This design was run with a modified .lib file in place of the original IHP SG13G2 PDK's. Gate delays, capacitances and power were changed (see the excerpt below), so these are not the results of the original IHP SG13G2. The PDK's .lef, .gds and wire RC files are unchanged.

[src/rtl/fare_pkg.sv]
// Shared types and coin decoding for the fare collector.
package fare_pkg;

    typedef enum logic [1:0] {
        ST_IDLE      = 2'd0,
        ST_GRANT     = 2'd1,
        ST_WAIT_PASS = 2'd2,
        ST_CHANGE    = 2'd3
    } state_e;

    localparam logic [1:0] COIN_5  = 2'd0;
    localparam logic [1:0] COIN_10 = 2'd1;
    localparam logic [1:0] COIN_25 = 2'd2;
    localparam logic [1:0] COIN_50 = 2'd3;

    function automatic logic [7:0] coin_cents(input logic [1:0] code);
        logic [7:0] cents;
        case (code)
            COIN_5:  cents = 8'd5;
            COIN_10: cents = 8'd10;
            COIN_25: cents = 8'd25;
            default: cents = 8'd50;
        endcase
        return cents;
    endfunction

endpackage

[src/rtl/fare_collector.sv]
// Coin-side controller: accumulates credit, grants one turnstile passage, returns change.
// state      | meaning
// IDLE       | accepting coins, grant when credit >= FARE, cancel refunds
// GRANT      | coin grant high for this single cycle
// WAIT_PASS  | waiting for passage or timeout
// CHANGE     | one change_pulse per CHANGE_UNIT until credit is zero
module fare_collector
    import fare_pkg::*;
#(
    parameter int FARE           = 100,
    parameter int CHANGE_UNIT    = 5,
    parameter int CREDIT_W       = 8,
    parameter int TIMEOUT_CYCLES = 16,
    parameter int TMO_W          = $clog2(TIMEOUT_CYCLES + 1)
) (
    input  logic                clk,
    input  logic                rst,
    input  logic                coin_valid,
    input  logic [1:0]          coin_value,
    input  logic                cancel,
    input  logic                pass,
    output logic                coin,
    output logic                change_pulse,
    output logic                coin_ack,
    output logic                coin_reject,
    output logic                timeout,
    output logic                busy,
    output logic [CREDIT_W-1:0] credit
);

    if ((FARE % CHANGE_UNIT) != 0 || FARE < 5 || (FARE - 5 + 50) >= (2 ** CREDIT_W)) begin : g_param_err
        $error("fare_collector: FARE must be a multiple of CHANGE_UNIT, >= 5, and FARE+45 must fit CREDIT_W");
    end

    localparam logic [CREDIT_W-1:0] FARE_C   = CREDIT_W'(FARE);
    localparam logic [CREDIT_W-1:0] UNIT_C   = CREDIT_W'(CHANGE_UNIT);
    localparam logic [TMO_W-1:0]    TMO_LAST = TMO_W'(TIMEOUT_CYCLES - 1);

    state_e                state_q, state_d;
    logic [CREDIT_W-1:0]   credit_q, credit_d;
    logic [TMO_W-1:0]      tmo_q, tmo_d;
    logic                  coin_q, coin_d;
    logic                  pulse_q, pulse_d;
    logic                  ack_q, ack_d;
    logic                  rej_q, rej_d;
    logic                  tmo_pulse_q, tmo_pulse_d;
    logic                  busy_q, busy_d;

    always_ff @(posedge clk or posedge rst) begin
        if (rst) begin
            state_q     <= ST_IDLE;
            credit_q    <= '0;
            tmo_q       <= '0;
            coin_q      <= 1'b0;
            pulse_q     <= 1'b0;
            ack_q       <= 1'b0;
            rej_q       <= 1'b0;
            tmo_pulse_q <= 1'b0;
            busy_q      <= 1'b0;
        end else begin
            state_q     <= state_d;
            credit_q    <= credit_d;
            tmo_q       <= tmo_d;
            coin_q      <= coin_d;
            pulse_q     <= pulse_d;
            ack_q       <= ack_d;
            rej_q       <= rej_d;
            tmo_pulse_q <= tmo_pulse_d;
            busy_q      <= busy_d;
        end
    end

    always_comb begin
        state_d     = state_q;
        credit_d    = credit_q;
        tmo_d       = tmo_q;
        coin_d      = 1'b0;
        pulse_d     = 1'b0;
        ack_d       = 1'b0;
        rej_d       = 1'b0;
        tmo_pulse_d = 1'b0;

        case (state_q)
            ST_IDLE: begin
                // Cancel beats both a simultaneous coin and a pending grant.
                if (cancel) begin
                    rej_d = coin_valid;
                    if (credit_q != '0) begin
                        state_d = ST_CHANGE;
                    end
                end else if (credit_q >= FARE_C) begin
                    state_d  = ST_GRANT;
                    credit_d = credit_q - FARE_C;
                    coin_d   = 1'b1;
                    rej_d    = coin_valid;
                end else if (coin_valid) begin
                    credit_d = credit_q + CREDIT_W'(coin_cents(coin_value));
                    ack_d    = 1'b1;
                end
            end

            ST_GRANT: begin
                rej_d   = coin_valid;
                tmo_d   = '0;
                state_d = ST_WAIT_PASS;
            end

            ST_WAIT_PASS: begin
                rej_d = coin_valid;
                tmo_d = tmo_q + 1'b1;
                if (pass || tmo_q >= TMO_LAST) begin
                    tmo_pulse_d = !pass;
                    state_d     = (credit_q != '0) ? ST_CHANGE : ST_IDLE;
                end
            end

            ST_CHANGE: begin
                rej_d = coin_valid;
                if (credit_q == '0) begin
                    state_d = ST_IDLE;
                end else if (credit_q <= UNIT_C) begin
                    pulse_d  = 1'b1;
                    credit_d = '0;
                    state_d  = ST_IDLE;
                end else begin
                    pulse_d  = 1'b1;
                    credit_d = credit_q - UNIT_C;
                end
            end

            default: begin
                state_d = ST_IDLE;
            end
        endcase

        busy_d = (state_d != ST_IDLE);
    end

    assign coin         = coin_q;
    assign change_pulse = pulse_q;
    assign coin_ack     = ack_q;
    assign coin_reject  = rej_q;
    assign timeout      = tmo_pulse_q;
    assign busy         = busy_q;
    assign credit       = credit_q;

endmodule

[config.mk]
export PLATFORM = ihp-sg13g2
export DESIGN_NAME = fare_collector
export DESIGN_NICKNAME = d
export VERILOG_FILES = /design/src/rtl/fare_pkg.sv /design/src/rtl/fare_collector.sv
export SDC_FILE = /design/constraint.sdc
export NUM_CORES = 1
export LEC_CHECK = 0
export BUFFER_PORTS_ARGS = -buffer_cell sg13g2_buf_4
export CAP_MARGIN = 10
export CORE_ASPECT_RATIO = 1.5
export CORE_MARGIN = 22
export CORE_UTILIZATION = 35
export CTS_BUF_LIST = sg13g2_buf_4 sg13g2_buf_8
export DETAILED_ROUTE_END_ITERATION = 16
export LIB_FILES = /design/modified/sg13g2_stdcell_typ_1p20V_25C.lib
export PLACE_DENSITY = 0.58
export SLEW_MARGIN = 15
export SYNTH_ARGS = -nofsm -noshare
export SYNTH_HDL_FRONTEND = slang
export SYNTH_SLANG_ARGS = --single-unit
[constraint.sdc]
create_clock -name clk -period 1.25 [get_ports clk]
set_clock_uncertainty 0.15 [all_clocks]
set_input_delay 0.25 -clock clk [delete_from_list [all_inputs] [get_ports clk]]
set_output_delay 0.25 -clock clk [all_outputs]
set_load 0.05 [all_outputs]
[ihp-sg13g2_excerpts/config.mk]
# From ihp-sg13g2/config.mk (excerpt)
# A value set with ?= is a default, which the design's own settings replace.
export DONT_USE_CELLS += \
sg13g2_lgcp_1 \
sg13g2_sighold \
sg13g2_slgcp_1 \
sg13g2_dfrbp_2
export IO_PLACER_V ?= Metal2
export IO_PLACER_H ?= Metal3
export MIN_ROUTING_LAYER    ?= Metal2
export MAX_ROUTING_LAYER    ?= Metal5
[ihp-sg13g2_excerpts/tech.lef]
# From ihp-sg13g2/lef/sg13g2_tech.lef (excerpt)
LAYER Metal2
  TYPE ROUTING ;
  DIRECTION VERTICAL ;
  PITCH 0.48 ;
  WIDTH 0.20 ;
END Metal2
LAYER Metal3
  TYPE ROUTING ;
  DIRECTION HORIZONTAL ;
  PITCH 0.42 ;
  WIDTH 0.20 ;
END Metal3
LAYER Metal4
  TYPE ROUTING ;
  DIRECTION VERTICAL ;
  PITCH 0.48 ;
  WIDTH 0.20 ;
END Metal4
LAYER Metal5
  TYPE ROUTING ;
  DIRECTION HORIZONTAL ;
  PITCH 0.42 ;
  WIDTH 0.20 ;
END Metal5
# From ihp-sg13g2/lef/sg13g2_stdcell.lef (excerpt)
SITE CoreSite
  CLASS CORE ;
  SIZE 0.48 BY 3.78 ;
END CoreSite
[ihp-sg13g2_excerpts/setRC.tcl]
# From ihp-sg13g2/setRC.tcl (excerpt)
# Resistance in kohm and capacitance in pF, per um of wire. Final timing uses extracted values instead.
set_layer_rc -layer Metal2 -resistance 2.53519E-03 -capacitance 1.69121E-04
set_layer_rc -layer Metal3 -resistance 1.54329E-03 -capacitance 1.82832E-04
set_layer_rc -layer Metal4 -resistance 6.31424E-04 -capacitance 1.66454E-04
set_layer_rc -layer Metal5 -resistance 6.84051E-04 -capacitance 8.57431E-05
set_wire_rc -signal -resistance 2.07259E-03 -capacitance 1.73072E-04
set_wire_rc -clock -resistance 2.48603E-03 -capacitance 1.44812E-04
[ihp-sg13g2_excerpts/modified/cells.lib]
/* modified .lib (not the original values) */
/* An excerpt, not the whole library; the values are the modified ones that the flow read. Cells:
   for some kinds of gate, the type with the most instances after synthesis of run 1. It also covers
   part of the worst setup path after layout of run 1. Delay tables are given for some arcs of that
   path, cut to the rows and columns near its slews and loads. Of an arc's conditions, only those
   that set its delay on the path are kept. Further tables are examples, with their first few index
   points only. Everything else is left out. */
/* /design/modified/sg13g2_stdcell_typ_1p20V_25C.lib (modified) */
library (sg13g2_stdcell_typ_1p20V_25C) {
  delay_model : table_lookup;
  capacitive_load_unit (1,pf);
  leakage_power_unit : "1pW";
  time_unit : "1ns";
  voltage_unit : "1V";
  nom_voltage : 1.2;
  power_lut_template (POWER_7x7ds1) {
    variable_1 : input_transition_time;
    variable_2 : total_output_net_capacitance;
  }
  lu_table_template (TIMING_DELAY_7x7ds1) {
    variable_1 : input_net_transition;
    variable_2 : total_output_net_capacitance;
  }
  power_lut_template (passive_POWER_7x1ds1) {
    variable_1 : input_transition_time;
  }
  cell (sg13g2_a21oi_1) {
    area : 9.072;
    cell_leakage_power : 243.836;
    pin (Y) {
      direction : "output";
      function : "!((A1*A2)+B1)";
      max_capacitance : 0.3;
      internal_power () {
        related_pin : "B1";
        rise_power (POWER_7x7ds1) {
          index_1 ("0.0186, 0.0966");
          index_2 ("0.001, 0.0234");
          values ( \
            "0.00149925, 0.00179838", \
            "0.00145951, 0.00163201" \
          );
        }
      }
    }
    pin (A1) {
      direction : "input";
      capacitance : 0.0030742;
      rise_capacitance : 0.00304564;
      fall_capacitance : 0.00310276;
    }
    pin (A2) {
      direction : "input";
      capacitance : 0.00311048;
      rise_capacitance : 0.00315774;
      fall_capacitance : 0.00306322;
    }
    pin (B1) {
      direction : "input";
      capacitance : 0.00293586;
      rise_capacitance : 0.00300778;
      fall_capacitance : 0.00286395;
    }
  }
  cell (sg13g2_a221oi_1) {
    area : 14.5152;
    pin (Y) {
      direction : "output";
      function : "!((A1*A2)+(B1*B2)+C1)";
      max_capacitance : 0.3;
      timing () {
        related_pin : "A1";
        timing_sense : negative_unate;
        timing_type : combinational;
        when : "(A2 * B1 * !B2 * !C1)";
        cell_rise (TIMING_DELAY_7x7ds1) {
          index_1 ("0.0186, 0.0966");
          index_2 ("0.001, 0.0234");
          values ( \
            "0.0736851, 0.212071", \
            "0.0932445, 0.233082" \
          );
        }
      }
    }
    pin (A1) {
      direction : "input";
      capacitance : 0.00302588;
      rise_capacitance : 0.00300008;
      fall_capacitance : 0.00305169;
    }
    pin (A2) {
      direction : "input";
      capacitance : 0.00306252;
      rise_capacitance : 0.00311178;
      fall_capacitance : 0.00301327;
    }
    pin (B1) {
      direction : "input";
      capacitance : 0.00298302;
      rise_capacitance : 0.00297453;
      fall_capacitance : 0.00299151;
    }
    pin (B2) {
      direction : "input";
      capacitance : 0.003081;
      rise_capacitance : 0.00314695;
      fall_capacitance : 0.00301506;
    }
    pin (C1) {
      direction : "input";
      capacitance : 0.00291302;
      rise_capacitance : 0.00299204;
      fall_capacitance : 0.002834;
    }
  }
  cell (sg13g2_and2_1) {
    area : 9.072;
    cell_leakage_power : 247.698;
    pin (X) {
      direction : "output";
      function : "(A*B)";
      max_capacitance : 0.3;
      timing () {
        related_pin : "A";
        timing_sense : positive_unate;
        timing_type : combinational;
        cell_rise (TIMING_DELAY_7x7ds1) {
          index_1 ("0.0186, 0.0966");
          index_2 ("0.001, 0.0234, 0.039");
          values ( \
            "0.0437563, 0.0891541, 0.117998", \
            "0.0650016, 0.111042, 0.139836" \
          );
        }
      }
    }
    pin (A) {
      direction : "input";
      capacitance : 0.00269511;
      rise_capacitance : 0.00269703;
      fall_capacitance : 0.00269318;
    }
    pin (B) {
      direction : "input";
      capacitance : 0.00268829;
      rise_capacitance : 0.00274487;
      fall_capacitance : 0.0026317;
    }
  }
  cell (sg13g2_buf_1) {
    area : 7.2576;
    cell_leakage_power : 254.832;
    pin (X) {
      direction : "output";
      function : "A";
      max_capacitance : 0.3;
      timing () {
        related_pin : "A";
        timing_sense : positive_unate;
        timing_type : combinational;
        cell_rise (TIMING_DELAY_7x7ds1) {
          index_1 ("0.0186, 0.0966");
          index_2 ("0.001, 0.0234, 0.039, 0.0648");
          values ( \
            "0.0293235, 0.0680358, 0.0937457, 0.136183", \
            "0.0489548, 0.0880445, 0.113796, 0.156167" \
          );
        }
      }
    }
    pin (A) {
      direction : "input";
      capacitance : 0.00208232;
      rise_capacitance : 0.00210931;
      fall_capacitance : 0.00205533;
    }
  }
  cell (sg13g2_dfrbpq_1) {
    area : 48.9888;
    cell_leakage_power : 949.56;
    pin (Q) {
      direction : "output";
      function : "IQ";
      max_capacitance : 0.3;
      timing () {
        related_pin : "CLK";
        timing_sense : non_unate;
        timing_type : rising_edge;
        cell_rise (TIMING_DELAY_7x7ds1) {
          index_1 ("0.0186, 0.0966");
          index_2 ("0.001, 0.0234, 0.039");
          values ( \
            "0.101603, 0.144011, 0.172167", \
            "0.126024, 0.168806, 0.197037" \
          );
        }
      }
    }
    pin (CLK) {
      direction : "input";
      capacitance : 0.00235423;
      rise_capacitance : 0.00252395;
      fall_capacitance : 0.00215622;
      internal_power () {
        rise_power (passive_POWER_7x1ds1) {
          index_1 ("0.0186, 0.0966");
          values ( \
            "0.00784323, 0.00756895" \
          );
        }
      }
    }
    pin (D) {
      direction : "input";
      capacitance : 0.00120668;
      rise_capacitance : 0.0011981;
      fall_capacitance : 0.00121526;
    }
    pin (RESET_B) {
      direction : "input";
      capacitance : 0.00432366;
      rise_capacitance : 0.0043321;
      fall_capacitance : 0.00431662;
    }
    ff (IQ,IQN) {
      clear : "RESET_B'";
      clocked_on : "CLK";
      next_state : "D";
    }
  }
  cell (sg13g2_inv_1) {
    area : 5.4432;
    cell_leakage_power : 124.116;
    pin (Y) {
      direction : "output";
      function : "!(A)";
      max_capacitance : 0.3;
      timing () {
        related_pin : "A";
        timing_sense : negative_unate;
        timing_type : combinational;
        cell_rise (TIMING_DELAY_7x7ds1) {
          index_1 ("0.0186, 0.0966");
          index_2 ("0.001, 0.0234");
          values ( \
            "0.0226212, 0.0933866", \
            "0.0438167, 0.140117" \
          );
        }
      }
    }
    pin (A) {
      direction : "input";
      capacitance : 0.00309685;
      rise_capacitance : 0.00315274;
      fall_capacitance : 0.00304097;
    }
  }
  cell (sg13g2_mux2_2) {
    area : 19.9584;
    cell_leakage_power : 538.168;
    pin (X) {
      direction : "output";
      function : "(!S*A0)+(S*A1)";
      max_capacitance : 0.6;
      timing () {
        related_pin : "A0";
        timing_sense : positive_unate;
        timing_type : combinational;
        cell_rise (TIMING_DELAY_7x7ds1) {
          index_1 ("0.0186, 0.0966, 0.174");
          index_2 ("0.001, 0.0468, 0.078");
          values ( \
            "0.0531067, 0.0989796, 0.125065", \
            "0.0753365, 0.121473, 0.147515", \
            "0.091486, 0.138592, 0.164625" \
          );
        }
      }
    }
    pin (A0) {
      direction : "input";
      capacitance : 0.0029384;
      rise_capacitance : 0.00298024;
      fall_capacitance : 0.00289656;
    }
    pin (A1) {
      direction : "input";
      capacitance : 0.00304779;
      rise_capacitance : 0.00308977;
      fall_capacitance : 0.0030058;
    }
    pin (S) {
      direction : "input";
      capacitance : 0.00534471;
      rise_capacitance : 0.00539392;
      fall_capacitance : 0.0052955;
    }
  }
  cell (sg13g2_nand2_1) {
    area : 7.2576;
    cell_leakage_power : 107.244;
    pin (Y) {
      direction : "output";
      function : "!(A*B)";
      max_capacitance : 0.3;
    }
    pin (A) {
      direction : "input";
      capacitance : 0.00300137;
      rise_capacitance : 0.00304475;
      fall_capacitance : 0.00295799;
    }
    pin (B) {
      direction : "input";
      capacitance : 0.00309724;
      rise_capacitance : 0.00321987;
      fall_capacitance : 0.00297461;
    }
  }
  cell (sg13g2_nand3_1) {
    area : 9.072;
    pin (Y) {
      direction : "output";
      function : "!(A*B*C)";
      max_capacitance : 0.3;
      timing () {
        related_pin : "B";
        timing_sense : negative_unate;
        timing_type : combinational;
        cell_fall (TIMING_DELAY_7x7ds1) {
          index_1 ("0.0186, 0.0966, 0.174");
          index_2 ("0.001, 0.0234, 0.039");
          values ( \
            "0.0362541, 0.128277, 0.191518", \
            "0.0539246, 0.151684, 0.215244", \
            "0.0655771, 0.173135, 0.237805" \
          );
        }
      }
    }
    pin (A) {
      direction : "input";
      capacitance : 0.00299496;
      rise_capacitance : 0.00303237;
      fall_capacitance : 0.00295755;
    }
    pin (B) {
      direction : "input";
      capacitance : 0.00312987;
      rise_capacitance : 0.00323951;
      fall_capacitance : 0.00302023;
    }
    pin (C) {
      direction : "input";
      capacitance : 0.00309834;
      rise_capacitance : 0.00322426;
      fall_capacitance : 0.00297241;
    }
  }
  cell (sg13g2_nor2_1) {
    area : 7.2576;
    cell_leakage_power : 150.921;
    pin (Y) {
      direction : "output";
      function : "!(A+B)";
      max_capacitance : 0.3;
    }
    pin (A) {
      direction : "input";
      capacitance : 0.00279743;
      rise_capacitance : 0.00277121;
      fall_capacitance : 0.00282365;
    }
    pin (B) {
      direction : "input";
      capacitance : 0.00268554;
      rise_capacitance : 0.00275335;
      fall_capacitance : 0.00261771;
    }
  }
  cell (sg13g2_nor3_2) {
    area : 16.3296;
    pin (Y) {
      direction : "output";
      function : "!(A+B+C)";
      max_capacitance : 0.6;
      timing () {
        related_pin : "C";
        timing_sense : negative_unate;
        timing_type : combinational;
        cell_fall (TIMING_DELAY_7x7ds1) {
          index_1 ("0.0966, 0.174, 0.3294");
          index_2 ("0.001, 0.0468, 0.078");
          values ( \
            "0.0260343, 0.0728766, 0.0953286", \
            "0.0326344, 0.0937182, 0.12007", \
            "0.0406315, 0.124887, 0.158573" \
          );
        }
      }
    }
    pin (A) {
      direction : "input";
      capacitance : 0.00529891;
      rise_capacitance : 0.0052384;
      fall_capacitance : 0.00535943;
    }
    pin (B) {
      direction : "input";
      capacitance : 0.00529166;
      rise_capacitance : 0.00529014;
      fall_capacitance : 0.00529316;
    }
    pin (C) {
      direction : "input";
      capacitance : 0.0051261;
      rise_capacitance : 0.0052837;
      fall_capacitance : 0.0049685;
    }
  }
  cell (sg13g2_o21ai_1) {
    area : 9.072;
    cell_leakage_power : 243.149;
    pin (Y) {
      direction : "output";
      function : "!((A1+A2)*B1)";
      max_capacitance : 0.3;
      timing () {
        related_pin : "B1";
        timing_sense : negative_unate;
        timing_type : combinational;
        when : "(!A1 * A2)";
        cell_rise (TIMING_DELAY_7x7ds1) {
          index_1 ("0.0186, 0.0966, 0.174");
          index_2 ("0.001, 0.0234");
          values ( \
            "0.0204448, 0.0810131", \
            "0.0389938, 0.11486", \
            "0.0487596, 0.143091" \
          );
        }
      }
      internal_power () {
        related_pin : "B1";
        rise_power (POWER_7x7ds1) {
          index_1 ("0.0186, 0.0966, 0.174");
          index_2 ("0.001, 0.0234, 0.039");
          values ( \
            "0.00148448, 0.00193465, 0.00192797", \
            "0.00135005, 0.00172776, 0.00176192", \
            "0.00148002, 0.00160096, 0.00172048" \
          );
        }
      }
    }
    pin (A1) {
      direction : "input";
      capacitance : 0.00246123;
      rise_capacitance : 0.00252885;
      fall_capacitance : 0.00239361;
    }
    pin (A2) {
      direction : "input";
      capacitance : 0.00243864;
      rise_capacitance : 0.0025751;
      fall_capacitance : 0.00230217;
    }
    pin (B1) {
      direction : "input";
      capacitance : 0.00234303;
      rise_capacitance : 0.00240872;
      fall_capacitance : 0.00227734;
    }
  }
  cell (sg13g2_or2_1) {
    area : 9.072;
    cell_leakage_power : 179.236;
    pin (X) {
      direction : "output";
      function : "(A+B)";
      max_capacitance : 0.3;
      timing () {
        related_pin : "A";
        timing_sense : positive_unate;
        timing_type : combinational;
        cell_rise (TIMING_DELAY_7x7ds1) {
          index_1 ("0.0186, 0.0966");
          index_2 ("0.001, 0.0234");
          values ( \
            "0.0360747, 0.0782982", \
            "0.0598595, 0.102418" \
          );
        }
      }
    }
    pin (A) {
      direction : "input";
      capacitance : 0.0025675;
      rise_capacitance : 0.00255767;
      fall_capacitance : 0.00257732;
    }
    pin (B) {
      direction : "input";
      capacitance : 0.002389;
      rise_capacitance : 0.00244292;
      fall_capacitance : 0.00233508;
    }
  }
}
The following results are with the modified .lib, not the original.
### Cells and area after synthesis of run 1, for the excerpt's cell types

Instances and area
* a21oi_1: count 29, area of all instances 263.1 µm²
* o21ai_1: count 25, area of all instances 226.8 µm²
* nor2_1: count 24, area of all instances 174.2 µm²
* dfrbpq_1: count 21, area of all instances 1028.8 µm²
* nand2_1: count 21, area of all instances 152.4 µm²
* nand3_1: count 13, area of all instances 117.9 µm²
* inv_1: count 13, area of all instances 70.8 µm²
* buf_1: count 9, area of all instances 65.3 µm²
* a221oi_1: count 7, area of all instances 101.6 µm²
* and2_1: count 7, area of all instances 63.5 µm²
* or2_1: count 7, area of all instances 63.5 µm²
* nor3_2: count 2, area of all instances 32.7 µm²
* mux2_2: count 1, area of all instances 20.0 µm²
* types not in the excerpt (20): count 78, area of all instances 1068.5 µm²
* all cells: count 257, area of all instances 3449.0 µm²

### Cell delays on the worst setup path of the routed design of run 1

With extracted wires. A load is pins plus wire; the timer also models wire resistance, so a delay can differ from the table's value at that load.

* kind: register to register
* launch clock arrival: 0.1064 ns

Arc by arc
* dfrbpq_1: pins CLK->Q, edge in and out rise->rise, input wire delay 0.0000 ns, input slew 0.0269 ns, output load 0.0288 pF, cell delay 0.1561 ns, arrival at the output 0.2625 ns
* buf_1: pins A->X, edge in and out rise->rise, input wire delay 0.0004 ns, input slew 0.0796 ns, output load 0.0290 pF, cell delay 0.0926 ns, arrival at the output 0.3556 ns
* nand3_1: pins B->Y, edge in and out rise->fall, input wire delay 0.0004 ns, input slew 0.0732 ns, output load 0.0167 pF, cell delay 0.1156 ns, arrival at the output 0.4716 ns
* o21ai_1: pins B1->Y, edge in and out fall->rise, input wire delay 0.0003 ns, input slew 0.1095 ns, output load 0.0100 pF, cell delay 0.0724 ns, arrival at the output 0.5443 ns
* nor3_2: pins C->Y, edge in and out rise->fall, input wire delay 0.0001 ns, input slew 0.1031 ns, output load 0.0196 pF, cell delay 0.0460 ns, arrival at the output 0.5904 ns
* a221oi_1: pins A2->Y, edge in and out fall->rise, input wire delay 0.0001 ns, input slew 0.0341 ns, output load 0.0098 pF, cell delay 0.1401 ns, arrival at the output 0.7306 ns
* nand4_1: pins C->Y, edge in and out rise->fall, input wire delay 0.0001 ns, input slew 0.1269 ns, output load 0.0041 pF, cell delay 0.0936 ns, arrival at the output 0.8242 ns
* a221oi_1: pins A1->Y, edge in and out fall->rise, input wire delay 0.0000 ns, input slew 0.0603 ns, output load 0.0018 pF, cell delay 0.0891 ns, arrival at the output 0.9133 ns

* arrival: 0.9133 ns
* required time: 1.1241 ns
* path slack: 0.2108 ns

The following results are with the modified .lib, not the original.
==> results of run 1 <==
power by group through the flow:
stage / combinational, uW / clock (uW) / sequential (uW)
2_1_floorplan: 1400 / 0 / 1190
3_3_place_gp: 1950 / 0 / 1050
3_5_place_dp: 1950 / 0 / 1050
4_1_cts: 1960 / 339 / 1050
5_1_grt: 2160 / 366 / 1080
6_report: 1940 / 329 / 1040
sequential cells by signal (all words and copies together) (netlist names):
name,cells
coin_ack,1
tmo_q,5
coin_reject,1
credit,8
busy,1
state_q,2
timeout,1
change_pulse,1
coin,1
placed cells by master (no fill, tap or decap):
cell,Yosys,final
nand2_1,21,21
and3_1,1,1
inv_2,1,1
a22oi_1,5,5
nor2b_1,3,3
buf_4,1,25
a21oi_2,3,3
nand3_1,13,13
nand2b_1,8,8
buf_2,3,2
nor3_1,13,13
nand2_2,1,1
mux2_2,1,1
or2_1,7,7
nor4_2,2,2
nand4_1,4,4
or3_2,2,2
buf_1,9,32
nand3b_1,6,6
nor2_1,24,24
nor3_2,2,2
inv_1,13,16
a221oi_1,7,7
o21ai_1,25,25
a21oi_1,29,29
a21o_1,10,10
and4_1,1,1
mux2_1,1,1
and2_1,7,7
dfrbpq_1,21,21
or3_1,4,4
area by class of cell:
type | instances | area [um2] | share of cell area (%)
multi-input combinational | 200 | 1958 | 53.00
sequential | 21 | 1029 | 27.85
timing repair buffer | 54 | 540.7 | 14.64
inverter | 14 | 78.02 | 2.112
clock buffer | 5 | 72.58 | 1.965
clock inverter | 3 | 16.33 | 0.4420
tightest hold or removal path, delay by kind of cell, from the launching register on:
kind | cells | cell delay [ns]
DFF | 1 | 0.13
and+or+nand+nor | 2 | 0.06
logic make-up (layout without fill, tap and decap cells):
group	Yosys count	after routing	synth area share [%]
AOI/OAI and AO/OA	79	79	23.67
buffers and inverters	36	76	13.41
DFF	21	21	29.83
muxes	2	2	1.105
and+or+nand+nor	119	119	31.98
layer usage:
| metal | part of all wire [%] | wire length, um |
|---|---|---|
| Metal2 | 54 | 4014 |
| Metal5 | 0 | 0 |
| Metal3 | 35 | 2601 |
| Metal4 | 10 | 758 |
worst min path at each step:
stage,slack [ns],cells after the start,endpoint,start
2_1_floorplan,0.04,2,tmo_q[2],tmo_q[2]
3_3_place_gp,0.05,2,timeout,tmo_q[4]
3_5_place_dp,0.05,2,timeout,tmo_q[4]
4_1_cts,0.06,2,timeout,tmo_q[4]
5_1_grt,0.06,2,timeout,tmo_q[4]
6_report,0.05,2,timeout,tmo_q[4]
metrics by stage:
step / total power, uW / std cells / worst slack, ns
6_report: 3313 / 297 / 0.2108
5_1_grt: 3602 / 297 / 0.09967
4_1_cts: 3345 / 297 / 0.2090
3_5_place_dp: 2996 / 289 / 0.1617
3_3_place_gp: 3006 / 289 / 0.1722
2_1_floorplan: 2585 / 257 / 0.2631
==> results.sh, run 1 <==
export IMPL_synthTopCellsByArea="dfrbpq_1, a21oi_1, o21ai_1, nor2_1, nand2_1"
export IMPL_yosysMostFrequentCell="a21oi_1"
export IMPL_gr_usage_metal2_pct=15.95
export IMPL_worstHoldPathType="reg -> reg"
export IMPL_path_clk_slew_ns=0.03
export IMPL_powerDensity_nw_per_um2=896.8
export IMPL_first_global_vias=1879
export IMPL_design_area_um2=3694
export IMPL_syn_num_nets=264
export IMPL_drive_gt1_share_pct=13.13
export IMPL_metal3_usage_pct=5.771
export IMPL_clock_path_buffers=2
export IMPL_whs_ns=0.05361
export IMPL_cts_hold_fix_buffers=0
export IMPL_netlist_area_um2=3449
export IMPL_die_h_um=165.6
export IMPL_cpPeakStageDelay_ns=0.16
export IMPL_vias_per_cell=6.653
export IMPL_post_drt_wl_per_cell_um=24.82
export IMPL_initial_core_util_pct=36.50
export IMPL_drt_initial_drc_count=219
export IMPL_ioPinCount=21
export IMPL_dp_hpwl_mm=5.975
export IMPL_cts_buffers=5
export IMPL_track_usage_pct=5.124
export IMPL_port_buffer_count=20
export IMPL_post_route_util_pct=39.09
export IMPL_tns_ns=0
export IMPL_yosysTopAreaCellShare_pct=29.83
export IMPL_pwr_share_clk_pct=9.9
export IMPL_setup_viol=0
export IMPL_peakVddDrop_mv=6.543
export IMPL_worstSetupEndpoint="credit[6]"
export IMPL_yosys_area_top_type="dfrbpq_1"
export IMPL_postCtsSetupRepairBufs=0
export IMPL_first_pass_iters=4
export IMPL_place_congestion=0.4753
export IMPL_path_class="reg -> reg"
export IMPL_finalCritPeriodShare_pct=83.14
export IMPL_cts_sinks=21
export IMPL_slew_headroom_pct=93.80
export IMPL_drc=0
export IMPL_die_area_um2=20710
export IMPL_r2r_end="credit[6]"
export IMPL_die_w_um=125.1
export IMPL_synthToLayoutAreaGrowth_pct=7.102
export IMPL_ff2ff_path_depth=7
export IMPL_fanout_violations=0
export IMPL_finalWirelength_mm=7.373
export IMPL_rsz0062_at_grt="false"
export IMPL_cp_top_family="compound AO/OA/AOI/OAI gates"
export IMPL_power_internal_uw=1769
export IMPL_ys_ff_latch=21
export IMPL_cp_end_kind="flop"
export IMPL_cap_violations=0
export IMPL_fmax_mhz=962.3
export IMPL_switching_power_uw=1543
export IMPL_globalRouteOverflowTotal=0
export IMPL_min_period_ns=1.039
export IMPL_place_area_um2=3605
export IMPL_arrival_ns=0.91
export IMPL_cp_startpoint="credit[3]"
export IMPL_cp_max_fo=7
export IMPL_clock_latency_ns=0.11
export IMPL_synth_avg_cell_area_um2=13.42
export IMPL_antenna_cells=0
export IMPL_p_sw_share_pct=46.58
export IMPL_std_cell_rows=31
export IMPL_cts_tree="done"
export IMPL_vias=1976
export IMPL_cpMaxStageDelayCell="dfrbpq_1"
export IMPL_power_frac_seq_pct=31.5
export IMPL_cts_max_level=2
export IMPL_core_um2=9449
export IMPL_cp_cell_sequence="buf_1, nand3_1, o21ai_1, nor3_2, a221oi_1, nand4_1, a221oi_1"
export IMPL_yosysWarningCount=1
export IMPL_cpMostUsedCell="a221oi_1"
export IMPL_top_usage_layer="Metal2"
export IMPL_status="completed"
export IMPL_cp_num_buf_inv=1
export IMPL_cts_resized=0
export IMPL_antenna_found_initial=0
export IMPL_leakagePower_uw=0.6104
export IMPL_yosys_top_cells_count="a21oi_1, o21ai_1, nor2_1, dfrbpq_1, nand2_1"
export IMPL_power_frac_comb_pct=58.6
export IMPL_slew_viol_final=0
export IMPL_r2r_start="credit[3]"
export IMPL_grt_pass1_wl_mm=11.87
export IMPL_startpoint_type="flop"
export IMPL_ys_types=33
export IMPL_clock_root_buffer="buf_4"
export IMPL_fill_cells=627
export IMPL_layout_nets=303
export IMPL_synthCells=257
export IMPL_use_metal4_pct=0.3294
export IMPL_n_tap_cell=0
export IMPL_rrSetupSlack_ns=0.21
export IMPL_final_hold_viol_count=0
export IMPL_synth_ff_type="dfrbpq_1"
export IMPL_grt_max_degree=9
export IMPL_cp_required_ns=1.12
export IMPL_ys_seq_area_share_pct=29.83
export IMPL_tightest_slew_ns=0.1554
export IMPL_worst_path_stages=7
export IMPL_ant_nets=0
(Power assumes the default switching activity.)
==> run 2, diff against run 1 <==
- PLACE_DENSITY: 0.58 -> 0.6
- clock period: 1.25 -> 0.9 ns (I/O delays scaled with it)
The following results are with the modified .lib, not the original.
==> run 2 against run 1 <==
Core utilization is 4.9 points higher. Final area is 13% higher. Combinational power is 64% higher. Critical path depth is 1 higher. Clock power is 32% higher. Sequential cell count stayed put. Routed wire length is 5.2% higher. Sequential power is 44% higher. Via count is 5.1% higher. Count of clock-buffer cells in the layout stayed put. Non-clock buffer count is 42 higher. Critical endpoint is now credit[1]. Highest routed layer unchanged.
==> results.sh, run 2 (same netlist as run 1, synthesis figures left out) <==
export IMPL_clock_path_buffers=2
export IMPL_whs_path_depth=2
export IMPL_path_clk_slew_ns=0.02
export IMPL_rrSetupSlack_ns=0.02
export IMPL_vias_per_cell=6.124
export IMPL_cp_required_ns=0.77
export IMPL_path_class="reg -> reg"
export IMPL_powerDensity_nw_per_um2=1232
export IMPL_largest_reg_flops=8
export IMPL_globalRouteOverflowTotal=0
export IMPL_die_h_um=165.6
export IMPL_core_um2=9449
export IMPL_clock_root_buffer="buf_4"
export IMPL_n_tap_cell=0
export IMPL_setup_ws_ns=0.01921
export IMPL_fmax_mhz=1135
export IMPL_holdPathEnd="tmo_q[4]"
export IMPL_antenna_found_initial=0
export IMPL_grt_pass1_wl_mm=12.50
export IMPL_min_period_ns=0.8808
export IMPL_ioPinCount=21
export IMPL_tightest_slew_ns=0.2074
export IMPL_grt_max_degree=9
export IMPL_std_cell_rows=31
export IMPL_layout_commonest_cell="buf_1"
export IMPL_clock_latency_ns=0.10
export IMPL_die_w_um=125.1
export IMPL_track_usage_pct=5.408
export IMPL_post_drt_wl_per_cell_um=22.87
export IMPL_cts_tree="done"
export IMPL_slew_viol_final=0
export IMPL_slew_headroom_pct=91.73
export IMPL_first_pass_iters=4
export IMPL_worstHoldPathType="reg -> reg"
export IMPL_synthToLayoutAreaGrowth_pct=20.57
export IMPL_vias=2076
export IMPL_r2r_start="credit[3]"
export IMPL_pre_cts_slack_ns=-0.04240
export IMPL_cts_max_level=2
export IMPL_die_area_um2=20710
export IMPL_port_buffer_count=20
export IMPL_place_congestion=0.4839
export IMPL_r2r_end="credit[1]"
export IMPL_setup_viol=0
export IMPL_arrival_ns=0.75
export IMPL_dp_cells=325
export IMPL_rsz0062_at_grt="true"
export IMPL_ff2ff_path_depth=8
export IMPL_drt_initial_drc_count=200
export IMPL_startpoint_type="flop"
export IMPL_drc=0
export IMPL_fanout_violations=0
export IMPL_hp_start="tmo_q[4]"
export IMPL_cp_end_kind="flop"
export IMPL_finalWirelength_mm=7.753
export IMPL_cts_buffers=5
export IMPL_layout_nets=345
export IMPL_ant_nets=0
export IMPL_cap_violations=0
export IMPL_leakagePower_uw=0.5818
export IMPL_cts_sinks=21
export IMPL_drive_gt1_share_pct=20.35
export IMPL_cp_max_fo=8
export IMPL_status="completed"
export IMPL_dp_hpwl_mm=6.367
export IMPL_initial_core_util_pct=36.50
export IMPL_finalCritPeriodShare_pct=97.87
export IMPL_fin_cells=339
export IMPL_peakVddDrop_mv=5.980
export IMPL_final_hold_viol_count=0
export IMPL_first_global_vias=1986
export IMPL_layout_common_cells="buf_1, buf_4, a21oi_1, o21ai_1, nor2_1"
export IMPL_antenna_cells=0
[run 2: cell count changes in the layout (fill, tap and decap cells not counted), sizes merged]
cell / before / now
dlygate4sd3: 0 / 1
buf: 59 / 100
[run 2: repair_timing]
item,in CTS,in global routing
hold endpoints to repair,0,1
hold buffers,0,1
pin swaps,0,7
setup endpoints to repair,1,8
resized for setup,1,11
gates cloned,0,0
setup buffers,0,5
[run 2: power by group]
part           switching, uW  internal (uW)  total (uW)
clock network            183            250         434
registers                266           1230        1500
logic                   1800           1390        3190
total                   2250           2870        5120
[run 2: through the flow]
stage	power (uW)	area (um2)	util (%)	TNS (ns)	hold slack, ns
2_1_floorplan	3609	3464	-	-0.004420	0.03800
3_3_place_gp	4489	3943	41.72	-0.04635	0.05096
3_5_place_dp	4521	3943	41.72	-0.1018	0.05197
4_1_cts	4987	4033	42.68	0	0.005490
5_1_grt	5556	4159	44.01	-0.08361	0.06930
6_report	5122	4159	44.01	0	0.05528
[run 2: worst max path at each step]
stage,startpoint,to,depth (start not counted)
detailed placement,coin_value[1],credit[6],7
finish,credit[3],credit[1],8
global route,credit[3],credit[1],8
global placement,coin_value[0],credit[6],8
CTS,credit[1],credit[5],7
floorplan,credit[3],credit[6],7
[run 2: final cells by class]
| cell class | count | area (um2) |
|---|---|---|
| clock inverter | 3 | 16.33 |
| fill | 609 | 5291 |
| inverter | 14 | 79.83 |
| timing repair buffer | 96 | 956.2 |
| sequential | 21 | 1043 |
| multi-input combinational | 200 | 1990 |
| clock buffer | 5 | 72.58 |
[run 2: critical path, stage by stage (launching register included)]
cell and delay [ns]:
dfrbpq_2 0.15, or3_1 0.12, a21oi_2 0.06, buf_2 0.06, nand3_1 0.09, buf_1 0.05
a21oi_1 0.05, nor2b_1 0.02, o21ai_1 0.06
[run 2: routing by layer]
metal	routed length (um)	track usage, %	up-vias
Metal5	0	0	-
Metal4	508	0	0
Metal3	2686	6.455	73
Metal2	4558	16.68	922
Metal1	-	-	1081
==> run 3, diff against run 2 <==
- PLACE_DENSITY: 0.6 -> default
The following results are with the modified .lib, not the original.
==> run 3 against run 2 <==
Clock power rose by 2%. Core utilization grew 0.52 points. Non-clock buffer count up 11. Highest routed layer unchanged. Worst hold slack lost 0.047 ns. The run now ends with negative setup slack unresolved.
==> results.sh, run 3 (same netlist as run 1, synthesis figures left out) <==
export IMPL_power_internal_uw=2871
export IMPL_peakVddDrop_mv=13.83
export IMPL_clock_root_buffer="buf_4"
export IMPL_rrSetupSlack_ns=-0.002
export IMPL_drc=0
export IMPL_slew_headroom_pct=94.23
export IMPL_place_congestion=0.4848
export IMPL_cpMaxStageDelayCell="dfrbpq_2"
export IMPL_pre_cts_slack_ns=-0.05809
export IMPL_cts_sinks=21
export IMPL_rsz0062_at_grt="true"
export IMPL_ff_latch_area_um2=1043
export IMPL_cts_hold_fix_buffers=0
export IMPL_globalRouteOverflowTotal=0
export IMPL_final_hold_viol_count=0
export IMPL_track_usage_pct=5.214
export IMPL_fill_cells=605
export IMPL_clock_path_buffers=2
export IMPL_finalCritPeriodShare_pct=100.2
export IMPL_synthToLayoutAreaGrowth_pct=21.99
export IMPL_setup_viol=1
export IMPL_use_metal4_pct=0
export IMPL_core_um2=9449
export IMPL_layout_commonest_cell="buf_1"
export IMPL_vias_per_cell=6.034
export IMPL_cp_top_family="buffers and inverters"
export IMPL_whs_path_depth=2
export IMPL_antenna_found_initial=0
export IMPL_cp_max_fo=8
export IMPL_first_global_vias=2017
export IMPL_metal3_length_mm=2.831
export IMPL_worst_path_stages=10
export IMPL_place_area_um2=3990
export IMPL_holdPathEnd="timeout"
export IMPL_n_tap_cell=0
export IMPL_multi_input_area_um2=1994
export IMPL_cts_buffers=5
export IMPL_metal3_usage_pct=6.592
export IMPL_powerDensity_nw_per_um2=1223
export IMPL_grt_pass1_wl_mm=12.30
export IMPL_ant_nets=0
export IMPL_min_period_ns=0.9016
export IMPL_fmax_mhz=1109
export IMPL_hp_start="pass"
export IMPL_pwr_share_clk_pct=8.6
export IMPL_port_buffer_count=20
export IMPL_ioPinCount=21
export IMPL_drive_gt1_share_pct=20.00
export IMPL_largest_reg_flops=8
export IMPL_cp_end_kind="flop"
export IMPL_grt_max_degree=9
export IMPL_dp_hpwl_mm=6.255
export IMPL_power_frac_seq_pct=29.0
export IMPL_r2r_end="credit[4]"
export IMPL_fanout_violations=0
export IMPL_r2r_start="credit[2]"
export IMPL_post_drt_wl_per_cell_um=22.12
export IMPL_worstHoldPathType="in -> reg"
export IMPL_setup_ws_ns=-0.001583
export IMPL_finalWirelength_mm=7.742
export IMPL_layout_nets=356
export IMPL_ff2ff_path_depth=10
export IMPL_wl_metal2_mm=4.656
export IMPL_leakagePower_uw=0.5779
export IMPL_die_area_um2=20710
export IMPL_cp_num_buf_inv=4
export IMPL_violations="negative setup slack"
export IMPL_metal4WireLength_um=253
export IMPL_cap_violations=0
export IMPL_drt_initial_drc_count=128
export IMPL_clock_latency_ns=0.10
export IMPL_tightest_slew_ns=0.1446
export IMPL_cpPeakStageDelay_ns=0.13
export IMPL_design_area_um2=4208
export IMPL_status="complete, but fails checks"
export IMPL_vias=2112
export IMPL_layout_common_cells="buf_1, buf_4, o21ai_1, a21oi_1, nor2_1"
export IMPL_p_sw_share_pct=44.21
export IMPL_die_w_um=125.1
export IMPL_antenna_cells=0
export IMPL_startpoint_type="flop"
export IMPL_arrival_ns=0.78
export IMPL_cts_max_level=2
export IMPL_top_usage_layer="Metal2"
export IMPL_slew_viol_final=0
export IMPL_switching_power_uw=2276
export IMPL_first_pass_iters=4
export IMPL_die_h_um=165.6
export IMPL_path_clk_slew_ns=0.02
export IMPL_path_class="reg -> reg"
export IMPL_cts_tree="done"
export IMPL_cp_cell_sequence="buf_8, a21oi_2, o21ai_1, nor3_2, buf_1, buf_2, buf_1, mux2_2, a21oi_2, nand3b_1"
export IMPL_std_cell_rows=31
export IMPL_gr_usage_metal2_pct=15.58
export IMPL_power_frac_comb_pct=62.4
export IMPL_initial_core_util_pct=36.50
export IMPL_cp_required_ns=0.78
## run 3: cell type report
cell class / count / share of cell area (%)
Timing Repair Buffer: 107 / 23.80
Clock buffer: 5 / 1.725
Inverter: 14 / 1.897
Sequential cell: 21 / 24.80
Multi-Input combinational cell: 200 / 47.39
Clock inverter: 3 / 0.3881
## run 3: worst max path at each step
stage	start	end	slack, ns
2_1_floorplan	credit[3]	credit[6]	-0.004
3_3_place_gp	coin_value[1]	credit[6]	-0.01
3_5_place_dp	coin_value[1]	credit[6]	-0.06
4_1_cts	credit[2]	credit[6]	0.001
5_1_grt	credit[2]	credit[6]	-0.05
6_report	credit[2]	credit[4]	-0.002
## run 3: through the flow
stage,util (%),hold slack [ns],std cells,total power [uW],TNS (ns)
global placement,42.22,0.05337,330,4468,-0.01399
finish,44.53,0.008453,350,5147,-0.001583
global route,44.53,0.002802,350,5546,-0.1883
detailed placement,42.22,0.05859,330,4509,-0.1120
floorplan,-,0.03800,257,3609,-0.004420
CTS,43.32,0.006576,340,4985,0
## run 3: worst reg2reg max path, delay by kind of cell, from the launching register on
kind,cells,stage delay [ns]
flip-flops,1,0.13
buffers and inverters,4,0.17
AO/OA/AOI/OAI,3,0.15
multiplexers,1,0.11
AND/OR/NAND/NOR,2,0.10
## run 3: routing by layer
| metal | vias to the layer above | share of wire, % |
|---|---|---|
| Metal3 | 46 | 37 |
| Metal4 | 0 | 3.3 |
| Metal1 | 1102 | - |
| Metal2 | 964 | 60 |
| Metal5 | - | 0 |
## run 3: repair_timing
| item | in CTS | in global routing |
|---|---|---|
| gates resized for setup | 0 | 10 |
| setup buffers | 2 | 11 |
| pin swaps | 2 | 9 |
| gates cloned | 0 | 0 |
| setup endpoints to repair | 1 | 8 |
## run 3: power groups by stage
stage | sequential, uW | combinational, uW | clock (uW)
CTS | 1490 | 3040 | 455
detailed placement | 1500 | 3010 | 0
finish | 1490 | 3210 | 442
global route | 1530 | 3520 | 488
global placement | 1490 | 2980 | 0
floorplan | 1670 | 1940 | 0
